[config.mk]
export PLATFORM = asap7
export DESIGN_NAME = hand_reader
export DESIGN_NICKNAME = d
export VERILOG_FILES = /design/src/rtl/hand_reader.sv
export SDC_FILE = /design/constraint.sdc
export NUM_CORES = 1
export LEC_CHECK = 0
export BUFFER_PORTS_ARGS = -buffer_cell BUFx4_ASAP7_75t_R
export CAP_MARGIN = 20
export CORE_ASPECT_RATIO = 1.4
export CORE_MARGIN = 1
export CORE_UTILIZATION = 49
export CORNER = BC
export CTS_CLUSTER_DIAMETER = 50
export CTS_CLUSTER_SIZE = 10
export DETAILED_ROUTE_END_ITERATION = 8
export HOLD_SLACK_MARGIN = 3.0
export PLACE_DENSITY_LB_ADDON = 0.15
export SETUP_SLACK_MARGIN = 30.0
export SLEW_MARGIN = 20
export SYNTH_ARGS = -nofsm -noshare
export SYNTH_HDL_FRONTEND = slang
export SYNTH_SLANG_ARGS = --single-unit
[constraint.sdc]
# times in ps, capacitances in fF
create_clock -name clk_i -period 240 [get_ports clk_i]
set_input_delay 48 -clock clk_i [delete_from_list [all_inputs] [get_ports clk_i]]
set_output_delay 48 -clock clk_i [all_outputs]
set_load 0.5 [all_outputs]
[src/rtl/hand_reader.sv]
// Reads one blackjack hand from parallel card slots, streams the cards out over a
// valid/ready port and scores them. Scoring is built only when HAND_READER_SCORE_EN is defined.
module hand_reader (
  input  logic       clk_i,
  input  logic       rst_i,
  input  logic       start_i,
  input  logic [3:0] count_i,
  input  logic [7:0] slot_0_i,
  input  logic [7:0] slot_1_i,
  input  logic [7:0] slot_2_i,
  input  logic [7:0] slot_3_i,
  input  logic [7:0] slot_4_i,
  input  logic [7:0] slot_5_i,
  input  logic [7:0] slot_6_i,
  input  logic [7:0] slot_7_i,
  input  logic [7:0] slot_8_i,
  input  logic [7:0] slot_9_i,
  input  logic [7:0] slot_10_i,
  input  logic       card_ready_i,
  output logic [7:0] card_o,
  output logic       card_valid_o,
  output logic       busy_o,
  output logic       done_o,
  output logic [6:0] total_o,
  output logic       soft_o,
  output logic       bust_o,
  output logic       err_o
);
  localparam int SLOTS = 11;

  typedef enum logic [1:0] {IDLE = 2'd0, SEND = 2'd1, FINISH = 2'd2} state_t;

  state_t     state;
  state_t     state_nxt;
  logic [7:0] slot_in [SLOTS];
  logic [7:0] snap [SLOTS];
  logic [3:0] cnt;
  logic [3:0] idx;
  logic [3:0] cnt_clamp;
  logic       accept;
  logic       xfer;
  logic       last;

  always_comb begin
    slot_in[0]  = slot_0_i;
    slot_in[1]  = slot_1_i;
    slot_in[2]  = slot_2_i;
    slot_in[3]  = slot_3_i;
    slot_in[4]  = slot_4_i;
    slot_in[5]  = slot_5_i;
    slot_in[6]  = slot_6_i;
    slot_in[7]  = slot_7_i;
    slot_in[8]  = slot_8_i;
    slot_in[9]  = slot_9_i;
    slot_in[10] = slot_10_i;
  end

  assign cnt_clamp = (count_i > 4'd11) ? 4'd11 : count_i;
  assign accept    = (state == IDLE) && start_i;
  assign xfer      = (state == SEND) && card_ready_i;
  assign last      = (idx == cnt - 4'd1);

  always_comb begin
    state_nxt    = state;
    card_valid_o = 1'b0;
    busy_o       = 1'b1;
    done_o       = 1'b0;
    case (state)
      IDLE: begin
        busy_o = 1'b0;
        if (start_i) state_nxt = (cnt_clamp == 4'd0) ? FINISH : SEND;
      end
      SEND: begin
        card_valid_o = 1'b1;
        if (xfer && last) state_nxt = FINISH;
      end
      FINISH: begin
        done_o    = 1'b1;
        state_nxt = IDLE;
      end
      default: state_nxt = IDLE;
    endcase
  end

  // card_o always holds snap[idx]; it only advances on a transfer, so it is stable under backpressure
  always_ff @(posedge clk_i) begin
    if (rst_i) begin
      state  <= IDLE;
      cnt    <= 4'd0;
      idx    <= 4'd0;
      card_o <= 8'd0;
      for (int i = 0; i < SLOTS; i++) snap[i] <= 8'd0;
    end else begin
      state <= state_nxt;
      if (accept) begin
        for (int i = 0; i < SLOTS; i++) snap[i] <= slot_in[i];
        cnt    <= cnt_clamp;
        idx    <= 4'd0;
        card_o <= slot_in[0];
      end else if (xfer && !last) begin
        idx    <= idx + 4'd1;
        card_o <= snap[idx + 4'd1];
      end
    end
  end

`ifdef HAND_READER_SCORE_EN
  logic [6:0] raw;
  logic       ace;
  logic [6:0] raw_sum;
  logic       ace_sum;
  logic [7:0] fin;

  function automatic logic [3:0] card_value(input logic [7:0] code);
    if (code == 8'd1) return 4'd1;
    else if (code >= 8'd2 && code <= 8'd10) return code[3:0];
    else if (code >= 8'd11 && code <= 8'd13) return 4'd10;
    else return 4'd0;
  endfunction

  function automatic logic card_invalid(input logic [7:0] code);
    return (code == 8'd0) || (code > 8'd13);
  endfunction

  // Returns {soft, total}: one ace is promoted to 11 only when that keeps the hand at 21 or less
  function automatic logic [7:0] final_score(input logic [6:0] sum, input logic has_ace);
    logic [6:0] boosted;
    boosted = sum + 7'd10;
    if (has_ace && boosted <= 7'd21) return {1'b1, boosted};
    return {1'b0, sum};
  endfunction

  assign raw_sum = raw + {3'b000, card_value(card_o)};
  assign ace_sum = ace | (card_o == 8'd1);
  assign fin     = final_score(raw_sum, ace_sum);

  always_ff @(posedge clk_i) begin
    if (rst_i || accept) begin
      raw     <= 7'd0;
      ace     <= 1'b0;
      total_o <= 7'd0;
      soft_o  <= 1'b0;
      bust_o  <= 1'b0;
      err_o   <= 1'b0;
    end else if (xfer) begin
      raw   <= raw_sum;
      ace   <= ace_sum;
      err_o <= err_o | card_invalid(card_o);
      if (last) begin
        total_o <= fin[6:0];
        soft_o  <= fin[7];
        bust_o  <= (fin[6:0] > 7'd21);
      end
    end
  end
`else
  assign total_o = 7'd0;
  assign soft_o  = 1'b0;
  assign bust_o  = 1'b0;
  assign err_o   = 1'b0;
`endif

endmodule
==> flow_summary.ini, run 1 <==
[synth]
async_flop_share_pct = 0
ys_ff_latch = 106
syn_area_sq_um = 74.1
seq_area_frac_synth_pct = 41.7
synth.avg_cell_area_sq_um = 0.135
synth_flop_cell = DFFHQNx1
ys_types = 31
synth_cells = 548
yosysWarnings = 6

[detailed_routing]
m3_length_um = 825
drtPass1Iterations = 4
via_count = 5463
detail-route-antenna-nets = 0
wire_per_inst_um = 2.18
drc_errors = 0
via_per_inst = 7.20
wl_m2_um = 612
routed_wl_mm = 1.65
drtIter0Drc = 182
wl_m4_um = 138

[floorplan]
die_w_um = 12.4
floorplan.initialDensity_pct = 50.2
row_count = 53
dieArea_sq_um = 205
placeableCoreArea_sq_um = 148
design.portCount = 117
die_h_um = 16.5

[worst_setup_path]
ff2ff_path_depth = 6
r2r-end = card_o[7]$_SDFFE_PP0P_
crit_path_end_kind = flip-flop
reg2reg_from = cnt[2]$_SDFFE_PP0P_
crit_arrival_ps = 248
path_cells = XNOR2x1, XNOR2x2, OA211x2, OR2x6, AOI21x1, AO32x1
cp_top_family = compound AO/OA/AOI/OAI gates
startpoint_type = flip-flop
slowest_stage = DFFHQNx1
cp_data_required_time_ps = 282
r2r_slack_ps = 35
path_class = flip-flop to flip-flop
crit_fanout = 8
max_stage_delay_ps = 50
crit_buf_inv = 0

[outcome]
status = finished, final reports clean

[power_and_ir_drop]
power_density_nw_per_um2 = 18400
irDropWorstVdd_uv = 5640
p_leak_uw = 0.0589

[finish]
drive_gt1_share_pct = 46.4
finalInstanceArea_sq_um = 89.8
final_common_cell = BUFx4
fill_cells = 802
num-nets-final = 744
seq_area_sq_um = 31.0
diodes = 0
syn_to_final_growth_pct = 21.3
final_cell_mix = BUFx4 (117), DFFHQNx1 (101), OA211x2 (94), NAND2x1 (90), AND2x2 (29)
multi_input_area_sq_um = 37.9

[clock_network]
htree_levels = 3
cts_buffers = 9
clock-sinks = 106
cts.reportedPaths.clkPinSlew_ps = 23
clock_latency_ps = 51
cts-root-buf = BUFx4
cts_tree = done
clk_path_buf_depth = 2
holdBufCountCts = 0

[min_path]
hold_path_end = state[0]$_SDFFE_PP0P_
hold_start = rst_i
holdPathStages = 2
hold_path_class = primary input to flip-flop

[sta]
skew_ps = 4.28
fmax_mhz = 4870
slew_viol_final = 0
grt_setup_unrepaired = yes
setup_viol = 0
post-route-period-util_pct = 85.6
hold_viol = 0
slew_headroom_pct = 72.6
tns_ps = 0
layout_min_cycle_time_ps = 205
worstMarginPinSlew_ps = 87.7

[flow_run]
max_cap_violations = 0

[placement]
dp_hpwl_mm = 1.18
place_congestion = 0.571
place.port_buffers = 106
dpl_cell_area_sq_um = 85.8

[global_routing]
overflow = 0
grt_pass1_vias = 5150
track_usage_pct = 9.53
grt_pass1_wl_mm = 2.55
grt_max_degree = 48
[worst max path at each step]
stage / from / end / slack (ps) / cells after the start
after CTS: idx[1]$_SDFFE_PP0P_ / card_o[7]$_SDFFE_PP0P_ / 31 / 7
final: cnt[2]$_SDFFE_PP0P_ / card_o[7]$_SDFFE_PP0P_ / 35 / 6
after detailed placement: idx[1]$_SDFFE_PP0P_ / card_o[7]$_SDFFE_PP0P_ / 13 / 7
after floorplan: idx[2]$_SDFFE_PP0P_ / card_o[0]$_SDFFE_PP0P_ / 34 / 7
after global routing: state[1]$_SDFFE_PP0P_ / busy_o / 29 / 3
after global placement: idx[1]$_SDFFE_PP0P_ / card_o[7]$_SDFFE_PP0P_ / 16 / 7
[layer usage]
metal	share of wire [%]	global-route usage, %
M6	0	0
M4	8.3	2.74
M2	37	21.7
M5	4.7	3.52
M3	50	18.7
M7	0	0
[state kept, by name, summed over array words and instances, names as in the netlist]
register and cells:
state 2, card_o 8, cnt 4, idx 4, snap 88
[per-stage QoR]
stage	worst slack [ps]	hold WS (ps)	power [uW]	utilization, %	std cells
floorplan	34.4	42.7	1150	-	557
global placement	15.8	43.6	1250	58.2	728
detailed placement	12.6	44.0	1250	58.2	728
CTS	30.6	6.74	1650	59.9	748
global route	28.8	5.70	1700	60.9	759
finish	34.5	7.78	1650	60.9	759
[layout make-up]
cell class | instances | share of cell area (%)
Sequential cell | 106 | 34.5
Timing Repair inverter | 1 | 0.0974
Tie cell | 10 | 0.487
Tap cell | 106 | 3.44
Timing Repair Buffer | 136 | 15.8
Inverter | 26 | 1.40
Clock inverter | 3 | 0.373
Multi-Input combinational cell | 358 | 42.1
Clock buffer | 13 | 1.80
[where the power goes]
group	leakage (uW)	switching, uW	internal (uW)
Sequential	0.0173	55.7	764
Combinational	0.0400	174	248
Clock	0.00159	234	178
[timing repair]
item / 4_1_cts / 5_1_grt
gates cloned: 0 / 3
gates resized for setup: 7 / 10
pin swaps: 0 / 7
setup buffers: 4 / 8
setup endpoints to repair: 10 / 11
[synth_stat cells (8+ instances only)]
library cell	number	area share [%]
OAI22x1	8	1.6
AOI211x1	15	3.5
INVx1	24	1.4
BUFx2	52	5.1
AO32x1	16	2.5
OR3x1	11	1.3
OA211x2	94	15
AND4x1	15	2.1
AO21x1	27	3.2
NAND2x1	90	11
DFFHQNx1	106	42
AND2x2	30	3.5
AND3x1	20	2.4
OR2x2	9	1.1
[kinds of logic after synthesis]
group                     Yosys count  synth area share [%]
AOI/OAI and AO/OA                 166                  26.6
xor gates and xnor gates            8                  1.79
buffers and inverters              83                  7.44
DFF                               106                  41.7
other                               1                0.0590
and+or+nand+nor                   184                  22.4
Note: power is estimated with default switching activity, not from simulation.
==> inputs of run 2 (changes only) <==
--- a/config.mk
+++ b/config.mk
@@ -15,7 +15,7 @@
 export CTS_CLUSTER_SIZE = 10
 export DETAILED_ROUTE_END_ITERATION = 8
 export HOLD_SLACK_MARGIN = 3.0
-export PLACE_DENSITY_LB_ADDON = 0.15
+export PLACE_DENSITY_LB_ADDON = 0.05
 export SETUP_SLACK_MARGIN = 30.0
 export SLEW_MARGIN = 20
 export SYNTH_ARGS = -nofsm -noshare
==> flow_summary.ini, run 2 (synthesis results as in run 1) <==
[outcome]
status = finished, final reports clean

[global_routing]
overflow = 0
grt_pass1_vias = 5091
grt_pass1_wl_mm = 2.53
grt_max_degree = 49
track_usage_pct = 9.51

[worst_setup_path]
path_class = flip-flop to flip-flop
cp_data_required_time_ps = 290
startpoint_type = flip-flop
crit_arrival_ps = 255
crit_path_end_kind = flip-flop
crit_fanout = 10

[detailed_routing]
wire_per_inst_um = 2.15
drtIter0Drc = 154
wl_m4_um = 111
routed_wl_mm = 1.61
top_layer = M5
drtPass1Iterations = 4
via_per_inst = 7.16
drc_errors = 0
via_count = 5358
wl_m2_um = 611
m3_length_um = 803
detail-route-antenna-nets = 0

[placement]
dp_hpwl_mm = 1.20
place.port_buffers = 106
place_congestion = 0.607

[floorplan]
die_w_um = 12.4
dieArea_sq_um = 205
design.portCount = 117
floorplan.initialDensity_pct = 50.2
row_count = 53
placeableCoreArea_sq_um = 148
die_h_um = 16.5

[power_and_ir_drop]
p_leak_uw = 0.0558
power_density_nw_per_um2 = 18300
irDropWorstVdd_uv = 6430
p_total_uw = 1610

[clock_network]
htree_levels = 3
cts-root-buf = BUFx4
clock-sinks = 106
cts_buffers = 9
clk_path_buf_depth = 2
clock_latency_ps = 52
cts.reportedPaths.clkPinSlew_ps = 23
cts_tree = done
holdBufCountCts = 0

[sta]
slew_viol_final = 0
skew_ps = 5.18
worstMarginPinSlew_ps = 96.7
slew_headroom_pct = 69.8
hold_viol = 0
grt_setup_unrepaired = yes
tns_ps = 0
post-route-period-util_pct = 85.5
fmax_mhz = 4870
layout_min_cycle_time_ps = 205
setup_viol = 0

[finish]
diodes = 0
final_common_cell = BUFx4
syn_to_final_growth_pct = 19.0
drive_gt1_share_pct = 45.6
num-nets-final = 733
largest_register_ffs = 88
reg.largest.list = snap (88), card_o (8)
final_cell_mix = BUFx4 (115), DFFHQNx1 (101), OA211x2 (94), NAND2x1 (90), AND2x2 (30)
regMostFlops = snap

[flow_run]
max_cap_violations = 0

[min_path]
hold_path_class = primary input to flip-flop
-- run 2: cell types whose count changed in the layout (fill, tap and decap cells not counted), sizes merged --
cell | before | now
BUF | 149 | 136
INV | 30 | 31
CKINVDC | 0 | 1
-- run 2: final timing paths --
check / from / endpoint / slack [ps] / cells after the start
worst max register to register: idx[2]$_SDFFE_PP0P_ / card_o[1]$_SDFFE_PP0P_ / 35 / 7
worst max-delay path: idx[2]$_SDFFE_PP0P_ / card_o[1]$_SDFFE_PP0P_ / 35 / 7
worst min register to register: card_o[1]$_SDFFE_PP0P_ / card_o[1]$_SDFFE_PP0P_ / 45 / 2
worst min-delay path: rst_i / state[0]$_SDFFE_PP0P_ / 9 / 2
-- run 2: timing repair --
item	in CTS	in global routing
resized for setup	4	7
setup endpoints to repair	9	10
cloned	0	0
endpoints found under the hold margin	0	0
setup buffers	0	3
pin swaps	0	4
-- run 2: power breakdown --
| part | leakage, uW | internal (uW) | switching [uW] |
|---|---|---|---|
| Combinational | 0.0371 | 242 | 172 |
| Clock | 0.00133 | 122 | 257 |
| Sequential | 0.0173 | 764 | 55.9 |
| Total | 0.0558 | 1130 | 484 |
-- run 2: stage by stage --
stage | instance area, sq um | worst slack [ps] | instances | hold WS [ps] | utilization (%)
CTS | 87.6 | 30.1 | 745 | 7.34 | 59.4
global route | 88.2 | 28.8 | 748 | 7.30 | 59.7
global placement | 85.6 | 23.0 | 729 | 44.1 | 58.0
detailed placement | 85.6 | 19.1 | 729 | 44.2 | 58.0
finish | 88.2 | 34.8 | 748 | 9.44 | 59.7
floorplan | 74.5 | 34.4 | 557 | 42.7 | -
-- run 2: worst max-delay path: stages, from the launching register on --
cell and delay (ps):
DFFHQNx2 52, INVx1 31, BUFx3 26, AND3x1 21, AOI211x1 9, AO32x1 25
OR2x2 16, AO32x1 20
-- run 2: metal layers --
| layer | global-route usage, % | vias to the layer above |
|---|---|---|
| M1 | - | 2108 |
| M4 | 2.50 | 83 |
| M6 | 0 | 0 |
| M5 | 3.50 | 0 |
| M3 | 19.1 | 310 |
| M7 | 0 | - |
| M2 | 21.4 | 2857 |
-- run 2: final cells by class --
| type | instances | area (sq um) |
|---|---|---|
| well taps | 106 | 3.09 |
| fillers | 808 | 59.4 |
| clock inverters | 6 | 0.933 |
| clock buffers | 10 | 0.991 |
| tie cells | 10 | 0.437 |
| inverters | 26 | 1.20 |
| flip-flops and latches | 106 | 31.0 |
| repair buffers | 126 | 12.7 |
| multi-input cells | 358 | 37.8 |
==> inputs of run 3 (changes only) <==
--- a/config.mk
+++ b/config.mk
@@ -9,7 +9,7 @@
 export CAP_MARGIN = 20
 export CORE_ASPECT_RATIO = 1.4
 export CORE_MARGIN = 1
-export CORE_UTILIZATION = 49
+export CORE_UTILIZATION = 35
 export CORNER = BC
 export CTS_CLUSTER_DIAMETER = 50
 export CTS_CLUSTER_SIZE = 10
==> flow_summary.ini, run 3 (synthesis results as in run 1) <==
[detailed_routing]
drc_errors = 0
via_count = 5360
routed_wl_mm = 1.78
drtPass1Iterations = 2
drtIter0Drc = 139
detail-route-antenna-nets = 0
via_per_inst = 6.93
wire_per_inst_um = 2.30

[finish]
num-nets-final = 739
final_cell_mix = BUFx4 (115), DFFHQNx1 (101), OA211x2 (94), NAND2x1 (90), AND2x2 (30)
final_common_cell = BUFx4
drive_gt1_share_pct = 46.3
reg.largest.list = snap (88), card_o (8)
syn_to_final_growth_pct = 21.8
utilization_pct = 43.3
largest_register_ffs = 88
diodes = 0
regMostFlops = snap

[clock_network]
cts.reportedPaths.clkPinSlew_ps = 23
holdBufCountCts = 0
cts-root-buf = BUFx4
cts_buffers = 9
clock_latency_ps = 51
clock-sinks = 106
clk_path_buf_depth = 2
cts_tree = done
htree_levels = 3

[global_routing]
grt_pass1_vias = 5094
grt_max_degree = 94
grt_pass1_wl_mm = 2.73
track_usage_pct = 7.95
overflow = 0

[floorplan]
die_w_um = 14.3
floorplan.initialDensity_pct = 35.5
die_h_um = 19.2
row_count = 63
placeableCoreArea_sq_um = 209
design.portCount = 117
dieArea_sq_um = 275

[sta]
skew_ps = 4.36
setup_viol = 0
worstMarginPinSlew_ps = 230
slew_headroom_pct = 28.0
fmax_mhz = 4820
tns_ps = 0
layout_min_cycle_time_ps = 208
hold_viol = 0
slew_viol_final = 0
grt_setup_unrepaired = yes
post-route-period-util_pct = 86.5
whs_ps = 7.91

[worst_setup_path]
r2r-end = card_o[4]$_SDFFE_PP0P_
max_stage_delay_ps = 47
reg2reg_from = idx[1]$_SDFFE_PP0P_
crit_path_end_kind = flip-flop
path_class = flip-flop to flip-flop
path_cells = BUFx6f, BUFx12f, AND2x2, AO21x1, AO221x1, AOI211x1, AO221x1, AO32x1
worstSetupEndpoint = card_o[4]$_SDFFE_PP0P_
crit_path_start = idx[1]$_SDFFE_PP0P_
crit_fanout = 22
path_common_cell = AO221x1
ff2ff_path_depth = 8
cp_data_required_time_ps = 282
slowest_stage = DFFHQNx2
r2r_slack_ps = 32
startpoint_type = flip-flop
crit_arrival_ps = 250

[power_and_ir_drop]
irDropWorstVdd_uv = 5420
pwr-share-seq_pct = 48.7
sw_frac_of_total_pct = 27.9
power_density_nw_per_um2 = 18700
clockPowerShare_pct = 26.1
p_leak_uw = 0.0581
switchingPower_uw = 470
p_comb_share_pct = 25.2
p_int_uw = 1220

[flow_run]
max_cap_violations = 0

[placement]
place.port_buffers = 106
place_congestion = 0.561
dp_hpwl_mm = 1.32

[min_path]
hold_path_class = primary input to flip-flop

[outcome]
status = finished, final reports clean
[run 3: area by class of cell]
cell class	instances	area, sq um
Fill cell	1089	118
Multi-Input combinational cell	358	37.8
Sequential cell	106	31.0
Timing Repair Buffer	132	13.8
Tap cell	126	3.67
Clock buffer	13	1.82
Inverter	26	1.21
Clock inverter	3	0.496
Tie cell	10	0.437
[run 3: timing repair]
item | 4_1_cts | 5_1_grt
setup buffers | 4 | 6
pin swaps | 0 | 10
gates resized for setup | 6 | 8
endpoints found under the setup margin | 10 | 10
hold endpoints to repair | 0 | 0
[run 3: worst max-delay path: cells and delay by family (launching register included)]
family          cells  cell delay (ps)
simple gates        1               17
compound gates      5               86
buf+inv             2               40
flops               1               47
[run 3: worst min-delay path by stage]
| stage | cells after the start | to | from | slack [ps] |
|---|---|---|---|---|
| 6_report | 2 | state[0]$_SDFFE_PP0P_ | rst_i | 8 |
| 5_1_grt | 2 | state[0]$_SDFFE_PP0P_ | rst_i | 5 |
| 4_1_cts | 2 | state[0]$_SDFFE_PP0P_ | rst_i | 6 |
| 3_5_place_dp | 2 | card_o[0]$_SDFFE_PP0P_ | card_o[0]$_SDFFE_PP0P_ | 44 |
| 3_3_place_gp | 2 | card_o[0]$_SDFFE_PP0P_ | card_o[0]$_SDFFE_PP0P_ | 43 |
| 2_1_floorplan | 2 | card_o[0]$_SDFFE_PP0P_ | card_o[0]$_SDFFE_PP0P_ | 43 |
[run 3: per-stage QoR]
step                std cells  setup slack, ps  area, sq um  power [uW]
finish                    774             32.5         90.2        1690
global route              774             29.7         90.2        1730
CTS                       768             31.1         89.4        1690
detailed placement        748             17.0         86.5        1260
global placement          748             17.1         86.5        1260
floorplan                 557             34.4         74.5        1150
[run 3: per-layer routing]
layer | GRT usage (%) | wire length [um]
M7 | 0 | 0
M6 | 0 | 0
M5 | 2.88 | 81
M4 | 2.17 | 97
M3 | 16.4 | 879
M2 | 17.3 | 720
[run 3: power groups by stage]
| stage | logic (uW) | clock network [uW] | registers, uW |
|---|---|---|---|
| after CTS | 419 | 446 | 823 |
| final | 425 | 440 | 821 |
| after detailed placement | 413 | 0 | 849 |
| after global routing | 444 | 462 | 827 |
| after floorplan | 320 | 0 | 834 |
| after global placement | 411 | 0 | 850 |
